`src/rtl/accumulator_pkg.sv`:
```
// Shared constants for the accumulator block.
//   ACC_WIDTH : default width of the internal count and the acc snapshot
//   MODE_UP / MODE_DOWN : encodings of the mode input
//   step_count() : one modulo-2**W step in the selected direction
package accumulator_pkg;

  localparam int   ACC_WIDTH = 6;
  localparam logic MODE_UP   = 1'b0;
  localparam logic MODE_DOWN = 1'b1;

  // Overflow and underflow wrap silently; that is the intended behaviour.
  function automatic logic [ACC_WIDTH-1:0] step_count(
    input logic [ACC_WIDTH-1:0] cur,
    input logic                 mode
  );
    return (mode == MODE_DOWN) ? cur - ACC_WIDTH'(1) : cur + ACC_WIDTH'(1);
  endfunction

endpackage

```
`src/rtl/accumulator_if.sv`:
```
// Control and snapshot bus of the accumulator.
//   show : snapshot enable (master -> slave)
//   mode : count direction, 0 = up, 1 = down (master -> slave)
//   acc  : registered snapshot of the internal count (slave -> master)
interface accumulator_if #(
  parameter int WIDTH = 6
);
  logic             show;
  logic             mode;
  logic [WIDTH-1:0] acc;

  modport master (output show, output mode, input  acc);
  modport slave  (input  show, input  mode, output acc);
endinterface

```
`src/rtl/acc_updown_counter.sv`:
```
// Free-running modulo-2**WIDTH up/down counter.
//   clk   : clock, rising edge
//   rst   : synchronous reset, active low
//   mode  : 0 = +1 per edge, 1 = -1 per edge
//   count : current count
module acc_updown_counter
  import accumulator_pkg::*;
#(
  parameter int WIDTH = ACC_WIDTH
) (
  input  logic             clk,
  input  logic             rst,
  input  logic             mode,
  output logic [WIDTH-1:0] count
);

  always_ff @(posedge clk) begin
    if (!rst)                   count <= '0;
    else if (mode == MODE_DOWN) count <= count - WIDTH'(1);
    else                        count <= count + WIDTH'(1);
  end

endmodule

```
`src/rtl/accumulator.sv`:
```
// Up/down counter with a show-gated snapshot register.
//   clk      : clock, rising edge
//   rst      : synchronous reset, active low; overrides show and mode
//   bus.show : when high at an edge, acc captures the pre-edge count
//   bus.mode : counting direction, takes effect at the sampling edge
//   bus.acc  : snapshot output, driven straight from flops
module accumulator
  import accumulator_pkg::*;
#(
  parameter int WIDTH = ACC_WIDTH
) (
  input  logic           clk,
  input  logic           rst,
  accumulator_if.slave   bus
);

  logic [WIDTH-1:0] count;

  acc_updown_counter #(.WIDTH(WIDTH)) u_cnt (
    .clk   (clk),
    .rst   (rst),
    .mode  (bus.mode),
    .count (count)
  );

  // count here is the value before this edge's step, so with show held
  // high acc trails the counter by exactly one cycle.
  always_ff @(posedge clk) begin
    if (!rst)          bus.acc <= '0;
    else if (bus.show) bus.acc <= count;
  end

endmodule

```
`src/flat_wrapper.sv`:
```
// flat-port wrapper written by rule: the top's interface ports become plain ports
module accumulator_flat import accumulator_pkg::*;
#(
  parameter int WIDTH = ACC_WIDTH
)
  (clk, rst, bus_show, bus_mode, bus_acc);
  accumulator_if #(.WIDTH(WIDTH)) bus_i ();
  input  logic clk;
  input  logic rst;
  input wire logic [$bits(bus_i.show)-1:0] bus_show;
  input wire logic [$bits(bus_i.mode)-1:0] bus_mode;
  output wire logic [$bits(bus_i.acc)-1:0] bus_acc;
  assign bus_i.show = bus_show;
  assign bus_i.mode = bus_mode;
  assign bus_acc = bus_i.acc;
  accumulator #(.WIDTH(WIDTH)) u_core (.clk(clk), .rst(rst), .bus(bus_i));
endmodule
```
`config.mk`:
```
export PLATFORM = asap7
export DESIGN_NAME = accumulator_flat
export DESIGN_NICKNAME = d
export VERILOG_FILES = /design/src/rtl/accumulator_pkg.sv /design/src/rtl/accumulator_if.sv /design/src/rtl/acc_updown_counter.sv /design/src/rtl/accumulator.sv /design/src/flat_wrapper.sv
export SDC_FILE = /design/constraint.sdc
export NUM_CORES = 1
export LEC_CHECK = 0
export ABC_AREA = 0
export BUFFER_PORTS_ARGS = -buffer_cell BUFx3_ASAP7_75t_R
export CAP_MARGIN = 40
export CORE_UTILIZATION = 42
export CORNER = BC
export CTS_CLUSTER_SIZE = 12
export DETAILED_ROUTE_END_ITERATION = 6
export PLACE_DENSITY = 0.65
export SETUP_SLACK_MARGIN = 30.0
export SLEW_MARGIN = 20
export SYNTH_ARGS = -nofsm -noshare
export SYNTH_HDL_FRONTEND = slang
export SYNTH_SLANG_ARGS = --single-unit
```
`constraint.sdc`:
```
# times in ps, capacitances in fF
create_clock -name clk -period 450 [get_ports clk]
set_clock_uncertainty 15 [all_clocks]
set_input_delay 67.5 -clock clk [delete_from_list [all_inputs] [get_ports clk]]
set_output_delay 67.5 -clock clk [all_outputs]
set_load 0.5 [all_outputs]
```
==> impl_metrics.env, run 1 <==
export IMPL_outcome="complete, no violations"
export IMPL_drt_iter0_drc=4
export IMPL_leakagePower_uw=0.00587
export IMPL_hp_class="reg -> reg"
export IMPL_grt_pass1_wl_um=200
export IMPL_p_per_area_nw_per_um2=11700
export IMPL_wl_m2_um=40
export IMPL_die_w_um=6.44
export IMPL_grt_usage=0.0392
export IMPL_detail_route_antenna_nets=0
export IMPL_num_io_pins=10
export IMPL_postCtsSetupBuffers=0
export IMPL_vias=463
export IMPL_finalSetupViolations=0
export IMPL_n_fill_cell=107
export IMPL_clk_latency_ps=30
export IMPL_multi_input_comb_area_sq_um=3.91
export IMPL_route_m3_wl_um=52
export IMPL_core_area_sq_um=18.9
export IMPL_criticalPathCategory="reg -> reg"
export IMPL_place_area_sq_um=9.56
export IMPL_seq_area_frac_synth=0.423
export IMPL_antenna_cells=0
export IMPL_cp_data_arrival_time_ps=196
export IMPL_ys_types=18
export IMPL_worst_slew_pin_slew_ps=50.0
export IMPL_routed_wl_um=109
export IMPL_die_h_um=6.44
export IMPL_cap_viol_max_count=0
export IMPL_drc=0
export IMPL_dp_hpwl_um=83.1
export IMPL_place_ws_ps=243
export IMPL_first_pass_iters=2
export IMPL_r2r_slack_ps=264
export IMPL_critPathLaunch="u_core.u_cnt.count[0]"
export IMPL_drive_above_1_share=0.406
export IMPL_avgRoutedWirePerCell_um=1.08
export IMPL_yosysTopAreaCell="DFFHQNx1"
export IMPL_vdd_drop_max_uv=2400
export IMPL_finalHoldViolCount=0
export IMPL_worstPathRequired_ps=460
export IMPL_cts_buffers=3
export IMPL_relSlewSlack=0.844
export IMPL_start_util=0.438
export IMPL_finalWorstSetupSlack_ps=264
export IMPL_yosys_warnings=1
export IMPL_r2r_end="u_core.u_cnt.count[2]"
export IMPL_via_per_inst=4.58
export IMPL_placementRows=16
export IMPL_gr_total_overflow=0
export IMPL_ff_latch_area_sq_um=3.50
export IMPL_htree_levels=1
export IMPL_layout_nets=75
export IMPL_final_instance_count_excl_fill=101
export IMPL_clk_path_buf_depth=2
export IMPL_start_kind="register"
export IMPL_synth_cells=60
export IMPL_clkTransAtPathRegs_ps=17
export IMPL_clock_sinks=12
export IMPL_fin_tns_setup_ps=0
export IMPL_dpl_cell_count=97
export IMPL_ff2ff_path_depth=5
export IMPL_drv_slew=0
export IMPL_syn_cell_area_sq_um=8.28
export IMPL_m4WireLength_um=8
export IMPL_syn_to_final_growth_pct=19.5
export IMPL_crit_fanout=6
export IMPL_r2r_start="u_core.u_cnt.count[0]"
export IMPL_die_area_sq_um=41.5
export IMPL_grt_max_degree=13
export IMPL_whs_ps=33.1
export IMPL_final_cell_mix="DFFHQNx1, INVx1, BUFx3, NAND2x1, OA211x2"
export IMPL_fmax_ghz=5.38
export IMPL_yosysTopAreaCellShare=0.423
export IMPL_syn_avg_cell_area_sq_um=0.138
export IMPL_period_needed_ps=186
export IMPL_final_common_cell="DFFHQNx1"
export IMPL_gp_congestion=0.466
export IMPL_fin_crit_sh=0.413
export IMPL_cts_tree="done"
export IMPL_endpoint_kind="register"
export IMPL_io_buffers=9
export IMPL_rsz0062_at_grt="no"
export IMPL_netlist_top_cells_area="DFFHQNx1, OA211x2, NAND2x1"
export IMPL_cts_hold_buf=0
export IMPL_synth_seq_cells=12
export IMPL_cts_resized=0
export IMPL_synth_nets=65
export IMPL_grt_pass1_vias=523
export IMPL_worstSetupEndpoint="u_core.u_cnt.count[2]"
export IMPL_root_buffer="BUFx2"
export IMPL_design_area_sq_um=9.90
[sequential cells by signal (all words and copies together), names as in the netlist]
name / flops
u_core.u_cnt.count: 6
u_core.bus.acc: 6
[cells by family (layout without fill, tap and decap cells)]
kind of cell / Yosys count / count (layout) / synth area share
adder cells (fa/ha/maj): 1 / 1 / 0.0246
buffers and inverters: 14 / 23 / 0.106
AND/OR/NAND/NOR: 19 / 19 / 0.218
XOR/XNOR: 5 / 5 / 0.102
AO/OA/AOI/OAI: 9 / 9 / 0.127
flip-flops: 12 / 12 / 0.423
[metal layers]
metal / vias to the layer above / GRT usage / part of all wire
M7: - / 0 / 0
M6: 0 / 0 / 0
M5: 0 / 0.0321 / 0.073
M4: 11 / 0.0232 / 0.073
M3: 17 / 0.0727 / 0.48
M2: 237 / 0.0678 / 0.37
M1: 198 / - / -
[stage by stage]
step | power, uW | util
6_report | 115 | 0.524
5_1_grt | 119 | 0.524
4_1_cts | 116 | 0.524
3_5_place_dp | 88.3 | 0.506
3_3_place_gp | 88.0 | 0.506
2_1_floorplan | 86.5 | -
[layout make-up]
type	count	share of cell area
Tap cell	32	0.0943
Sequential cell	12	0.353
Multi-Input combinational cell	34	0.395
Clock buffer	4	0.0339
Timing Repair Buffer	9	0.0795
Inverter	10	0.0442
[worst max-delay path, cell delays in order, from the launching register on]
cell	delay, ps
DFFHQNx1	53
INVx1	16
FAx1	31
XNOR2x2	30
XNOR2x2	20
AND2x2	14
[power breakdown]
part / total [uW] / internal [uW] / switching [uW]
registers: 56.3 / 48.7 / 7.62
clock network: 28.7 / 14.3 / 14.4
logic: 30.4 / 19.4 / 11.0
[worst min-delay path by stage]
stage | from | end | slack [ps] | depth (start not counted)
finish | u_core.u_cnt.count[5] | u_core.u_cnt.count[5] | 33 | 2
global route | u_core.u_cnt.count[5] | u_core.u_cnt.count[5] | 34 | 2
CTS | u_core.u_cnt.count[5] | u_core.u_cnt.count[5] | 33 | 2
detailed placement | u_core.u_cnt.count[5] | u_core.u_cnt.count[5] | 33 | 2
global placement | u_core.u_cnt.count[5] | u_core.u_cnt.count[5] | 33 | 2
floorplan | u_core.u_cnt.count[5] | u_core.u_cnt.count[5] | 32 | 2
[synthesized netlist by cell type (all sizes together)]
master	n
XNOR2	5
BUF	4
DFFHQN	12
AND4	1
AND2	6
NOR3	1
NAND2	6
NOR2	3
AND3	2
AO21	1
FA	1
INV	10
AO32	1
OA211	6
AO22	1
Note: power is estimated with default switching activity, not from simulation.
==> inputs of run 2 (changes only) <==
PLACE_DENSITY = 0.67   (was 0.65)
clock period = 170 ps   (was 450 ps; I/O delays follow)
==> run 2 against run 1 <==
- worst hold slack got worse by 28 ps
- sequential cell count is the same
- cell count up 11%
- wire length up 13%
- design area is 9.9% higher
- total power grew to 2.8 times the previous value
- non-clock buffer count increased by 11
- register-to-register slack lost 260 ps
- clock power up 140%
- utilization is 5.2 points higher
- critical path type unchanged
- critical endpoint unchanged
==> impl_metrics.env, run 2 (synthesis results as in run 1) <==
export IMPL_outcome="complete, no violations"
export IMPL_first_pass_iters=2
export IMPL_criticalPathCategory="reg -> reg"
export IMPL_crit_fanout=3
export IMPL_grt_usage=0.0417
export IMPL_die_h_um=6.44
export IMPL_die_w_um=6.44
export IMPL_grt_pass1_wl_um=208
export IMPL_worst_slew_pin_slew_ps=48.1
export IMPL_via_per_inst=4.89
export IMPL_wl_m2_um=50
export IMPL_final_cell_mix="BUFx3, DFFHQNx1, INVx1"
export IMPL_routed_wl_um=123
export IMPL_cts_tree="done"
export IMPL_whs_ps=5.04
export IMPL_cts_buffers=3
export IMPL_vias=548
export IMPL_drt_iter0_drc=14
export IMPL_hp_class="in -> reg"
export IMPL_start_kind="register"
export IMPL_antenna_cells=0
export IMPL_rsz0062_at_grt="yes"
export IMPL_cp_data_arrival_time_ps=175
export IMPL_route_m3_wl_um=56
export IMPL_htree_levels=1
export IMPL_p_per_area_nw_per_um2=29600
export IMPL_placementRows=16
export IMPL_m4WireLength_um=7
export IMPL_finalHoldViolCount=0
export IMPL_leakagePower_uw=0.00691
export IMPL_drv_slew=0
export IMPL_drive_above_1_share=0.513
export IMPL_dpl_cell_count=104
export IMPL_grt_max_degree=13
export IMPL_fmax_ghz=6.06
export IMPL_core_area_sq_um=18.9
export IMPL_clk_path_buf_depth=2
export IMPL_num_io_pins=10
export IMPL_fin_crit_sh=0.971
export IMPL_layout_nets=86
export IMPL_finalSetupViolations=0
export IMPL_clk_latency_ps=31
export IMPL_io_buffers=9
export IMPL_avgRoutedWirePerCell_um=1.10
export IMPL_endpoint_kind="register"
export IMPL_clkTransAtPathRegs_ps=18
export IMPL_gr_total_overflow=0
export IMPL_syn_to_final_growth_pct=31.3
export IMPL_start_util=0.438
export IMPL_drc=0
export IMPL_period_needed_ps=165
export IMPL_largestRegisters="u_core.bus.acc x6, u_core.u_cnt.count x6"
export IMPL_final_common_cell="BUFx3"
export IMPL_die_area_sq_um=41.5
export IMPL_clock_sinks=12
export IMPL_cap_viol_max_count=0
export IMPL_relSlewSlack=0.850
export IMPL_grt_pass1_vias=526
export IMPL_dp_hpwl_um=88.4
export IMPL_final_instance_count_excl_fill=112
export IMPL_gp_congestion=0.461
export IMPL_detail_route_antenna_nets=0
export IMPL_root_buffer="BUFx2"
export IMPL_vdd_drop_max_uv=7420
export IMPL_worstPathRequired_ps=180
export IMPL_power_total_uw=322
run 2: changes by cell type in the layout (fill, tap and decap cells not counted):
cell and delta:
BUFx4f -1, BUFx3 +8, INVx1 -1, DFFHQNx1 -1, DFFHQNx2 +1, BUFx2 +3, BUFx6f +1, INVx2 +1
run 2: metrics by stage:
stage / setup WS [ps] / util / TNS, ps / instance area [sq um]
floorplan: -7.65 / - / -12.1 / 8.31
global placement: 3.53 / 0.540 / 0 / 10.2
detailed placement: 0.808 / 0.540 / 0 / 10.2
CTS: 4.43 / 0.576 / 0 / 10.9
global route: 0.893 / 0.576 / 0 / 10.9
finish: 4.96 / 0.576 / 0 / 10.9
run 2: worst paths after layout:
kind	from	end	slack [ps]	cells after the start
setup / recovery	u_core.u_cnt.count[1]	u_core.u_cnt.count[2]	5	5
hold / removal	rst	u_core.bus.acc[3]	5	2
setup reg to reg	u_core.u_cnt.count[1]	u_core.u_cnt.count[2]	5	5
hold reg to reg	u_core.u_cnt.count[5]	u_core.u_cnt.count[5]	36	2
run 2: final cells by class:
| class | instances | area (sq um) |
|---|---|---|
| fill | 110 | 8.02 |
| multi-input combinational | 34 | 3.91 |
| sequential | 12 | 3.51 |
| timing repair buffer | 20 | 1.78 |
| tap | 32 | 0.933 |
| inverter | 10 | 0.452 |
| clock buffer | 4 | 0.292 |
run 2: worst max-delay path: stages (launching register included):
cell      delay, ps
DFFHQNx1         40
INVx1            12
FAx1             28
XNOR2x2          30
XNOR2x2          20
AND2x2           14
run 2: metal layers:
metal / vias to the layer above / global-route usage / part of all wire
M1: 221 / - / -
M2: 288 / 0.0830 / 0.41
M3: 30 / 0.0712 / 0.46
M4: 9 / 0.0131 / 0.057
M5: 0 / 0.0414 / 0.073
M6: 0 / 0 / 0
M7: - / 0 / 0
run 2: repair_timing:
| action | 4_1_cts | 5_1_grt |
|---|---|---|
| resized for setup | 2 | 0 |
| endpoints found under the setup margin | 5 | 5 |
| pin swaps | 2 | 1 |
| endpoints found under the hold margin | 5 | 0 |
| setup buffers | 2 | 0 |
| hold buffers | 2 | 0 |
run 2: report_power, final:
part	internal [uW]	switching [uW]
clock network	31.3	37.0
logic	70.6	43.2
registers	129	11.2
==> inputs of run 3 (changes only) <==
PLACE_DENSITY = 0.65   (was 0.67)
SYNTH_HIERARCHICAL = 1   (was unset)
SYNTH_MINIMUM_KEEP_SIZE = 0   (was unset)
==> run 3 against run 2 <==
- the run now ends with setup timing unresolved
- first-iteration DRC count shrank 29%
- total power grew 3.4%
- die area grew 7.8%
- setup slack lost 8.1 ps
- sequential share of layout area shrank 4.1 points
- via count grew 4.7%
- worst hold slack lost 0.36 ps
- register-to-register slack lost 8 ps
- count of clock-buffer cells in the layout is the same
- combinational power grew 4%
- non-clock buffer count grew 4
- critical endpoint is now u_core/u_cnt/count[4]
- largest cell class unchanged
==> impl_metrics.env, run 3 <==
export IMPL_outcome="finished, violations left"
export IMPL_violations="setup timing"
export IMPL_clkTransAtPathRegs_ps=18
export IMPL_ys_top_cells_by_count="DFFHQNx1, INVx1, NOR2x1"
export IMPL_max_stage_delay_ps=43
export IMPL_path_buf_inv=2
export IMPL_power_switching_uw=92.9
export IMPL_n_fill_cell=121
export IMPL_antenna_cells=0
export IMPL_syn_avg_cell_area_sq_um=0.136
export IMPL_grt_usage=0.0426
export IMPL_grt_util_m3=0.0827
export IMPL_use_m2=0.0773
export IMPL_internal_power_uw=240
export IMPL_period_needed_ps=173
export IMPL_rsz0062_at_grt="yes"
export IMPL_avgRoutedWirePerCell_um=1.00
export IMPL_final_common_cell="BUFx3"
export IMPL_largestRegisters="u_core/bus.acc x6, u_core/u_cnt/count x6"
export IMPL_die_w_um=6.69
export IMPL_finalWorstSetupSlack_ps=-3.14
export IMPL_io_buffers=9
export IMPL_wl_m2_um=50
export IMPL_relSlewSlack=0.899
export IMPL_worst_path_stages=7
export IMPL_final_cell_mix="BUFx3, INVx1, DFFHQNx1, NOR2x1, OA21x2"
export IMPL_synthArstFlopShare=0
export IMPL_place_area_sq_um=11.3
export IMPL_drt_iter0_drc=10
export IMPL_gr_total_overflow=0
export IMPL_routed_wl_um=129
export IMPL_synth_seq_cells=12
export IMPL_htree_levels=1
export IMPL_syn_to_final_growth_pct=36.0
export IMPL_endpoint_kind="register"
export IMPL_yosysTopAreaCell="DFFHQNx1"
export IMPL_yosysTopAreaCellShare=0.379
export IMPL_multi_input_comb_area_sq_um=4.87
export IMPL_clk_latency_ps=31
export IMPL_cp_data_arrival_time_ps=180
export IMPL_r2r_end="u_core/u_cnt/count[4]"
export IMPL_clk_path_buf_depth=2
export IMPL_p_per_area_nw_per_um2=26500
export IMPL_netlist_top_cells_area="DFFHQNx1, OA21x2, NOR2x1"
export IMPL_hp_class="in -> reg"
export IMPL_busiest_layer="M3"
export IMPL_via_per_inst=4.45
export IMPL_r2r_start="u_core/u_cnt/count[1]"
export IMPL_drv_slew=0
export IMPL_m4WireLength_um=11
export IMPL_p_seq_frac=0.443
export IMPL_ff2ff_path_depth=7
export IMPL_worstSetupEndpoint="u_core/u_cnt/count[4]"
export IMPL_fmax_ghz=5.78
export IMPL_detail_route_antenna_nets=0
export IMPL_grt_pass1_vias=528
export IMPL_cap_viol_max_count=0
export IMPL_yosysMostFrequentCell="DFFHQNx1"
export IMPL_die_area_sq_um=44.7
export IMPL_worst_slew_pin_slew_ps=32.3
export IMPL_comb_power_share=0.358
export IMPL_criticalPathCategory="reg -> reg"
export IMPL_fin_tns_setup_ps=-5.24
export IMPL_drive_above_1_share=0.674
export IMPL_ff_latch_area_sq_um=3.54
export IMPL_layout_nets=101
export IMPL_start_kind="register"
export IMPL_place_ws_ps=-6.70
export IMPL_start_util=0.433
export IMPL_clock_sinks=12
export IMPL_critPathLaunch="u_core/u_cnt/count[1]"
export IMPL_synth_cells=68
export IMPL_drc=0
export IMPL_final_instance_count_excl_fill=129
export IMPL_p_clk_frac=0.199
export IMPL_fin_crit_sh=1.02
export IMPL_cp_cell_sequence="INVx2 -> FAx1 -> BUFx3 -> NOR2x1 -> AO21x1 -> XNOR2x2 -> AND2x2"
export IMPL_cts_tree="done"
export IMPL_worstPathRequired_ps=177
export IMPL_core_area_sq_um=21.3
export IMPL_yosys_warnings=34
export IMPL_root_buffer="BUFx2"
export IMPL_first_pass_iters=2
export IMPL_design_area_sq_um=12.6
export IMPL_m4_usage=0.0126
export IMPL_syn_cell_area_sq_um=9.23
export IMPL_finalHoldViolCount=0
export IMPL_cts_buffers=3
export IMPL_route_m3_wl_um=63
export IMPL_grt_pass1_wl_um=221
export IMPL_swShare=0.279
export IMPL_placementRows=17
export IMPL_seq_area_frac_synth=0.379
export IMPL_critPathTopFamily="flip-flops"
export IMPL_ys_types=16
export IMPL_die_h_um=6.69
export IMPL_crit_slowest_cell="DFFHQNx1"
export IMPL_leakagePower_uw=0.00845
export IMPL_finalSetupViolations=2
export IMPL_crit_fanout=2
export IMPL_r2r_slack_ps=-3
export IMPL_synth_nets=73
export IMPL_gp_congestion=0.477
export IMPL_power_total_uw=333
export IMPL_dp_hpwl_um=94.8
export IMPL_dpl_cell_count=116
export IMPL_vdd_drop_max_uv=7190
export IMPL_vias=574
export IMPL_num_io_pins=10
export IMPL_ys_flop_type="DFFHQNx1"
export IMPL_grt_max_degree=13
==> run 3: worst min-delay path by stage <==
stage                            end  cells past startpoint  from  slack, ps
2_1_floorplan      u_core/bus.acc[0]                      1   rst         11
3_3_place_gp   u_core/u_cnt/count[5]                      2   rst         33
3_5_place_dp       u_core/bus.acc[1]                      2   rst         33
4_1_cts            u_core/bus.acc[1]                      3   rst          4
5_1_grt            u_core/bus.acc[1]                      3   rst          5
6_report           u_core/bus.acc[1]                      3   rst          5
==> run 3: area by class of cell <==
class,count,share of cell area
timing repair buffer,24,0.173
clock buffer,4,0.0232
inverter,14,0.0546
sequential,12,0.282
multi-input combinational,41,0.388
tap,34,0.0790
==> run 3: metrics by stage <==
step                      hold WS [ps]  utilization
after floorplan                   10.7            -
after global placement            32.8        0.532
after detailed placement          32.7        0.532
after CTS                         4.48        0.574
after global routing              4.79        0.589
final                             4.67        0.589
==> run 3: timing repair <==
| action | in CTS | in global routing |
|---|---|---|
| hold buffers | 3 | 0 |
| cloned | 0 | 0 |
| gates resized for setup | 2 | 2 |
| endpoints found under the hold margin | 3 | 0 |
| setup endpoints to repair | 4 | 4 |
| setup buffers | 3 | 3 |
| pin swaps | 2 | 1 |
==> run 3: kinds of logic (layout without fill, tap and decap cells) <==
group / Yosys count / after routing / synth area share
simple gates: 26 / 26 / 0.322
fa+ha+maj: 1 / 1 / 0.0221
xor+xnor: 4 / 4 / 0.0695
compound gates: 10 / 10 / 0.107
flops: 12 / 12 / 0.379
buf+inv: 15 / 42 / 0.0995
==> run 3: power by group through the flow <==
stage	logic (uW)	registers [uW]	clock network, uW
5_1_grt	125	148	69.6
6_report	119	147	66.3
4_1_cts	114	148	66.6
2_1_floorplan	81.7	151	0
3_5_place_dp	105	152	0
3_3_place_gp	104	151	0
==> run 3: tightest hold or removal path, delay by kind of cell <==
kind | cells | cell delay (ps)
AOI/OAI and AO/OA | 1 | 12
buffers and inverters | 2 | 25
==> run 3: layer usage <==
layer / part of all wire / up-vias
M1: - / 261
M2: 0.39 / 290
M7: 0 / -
M6: 0 / 0
M3: 0.49 / 19
M4: 0.085 / 4
M5: 0.039 / 0
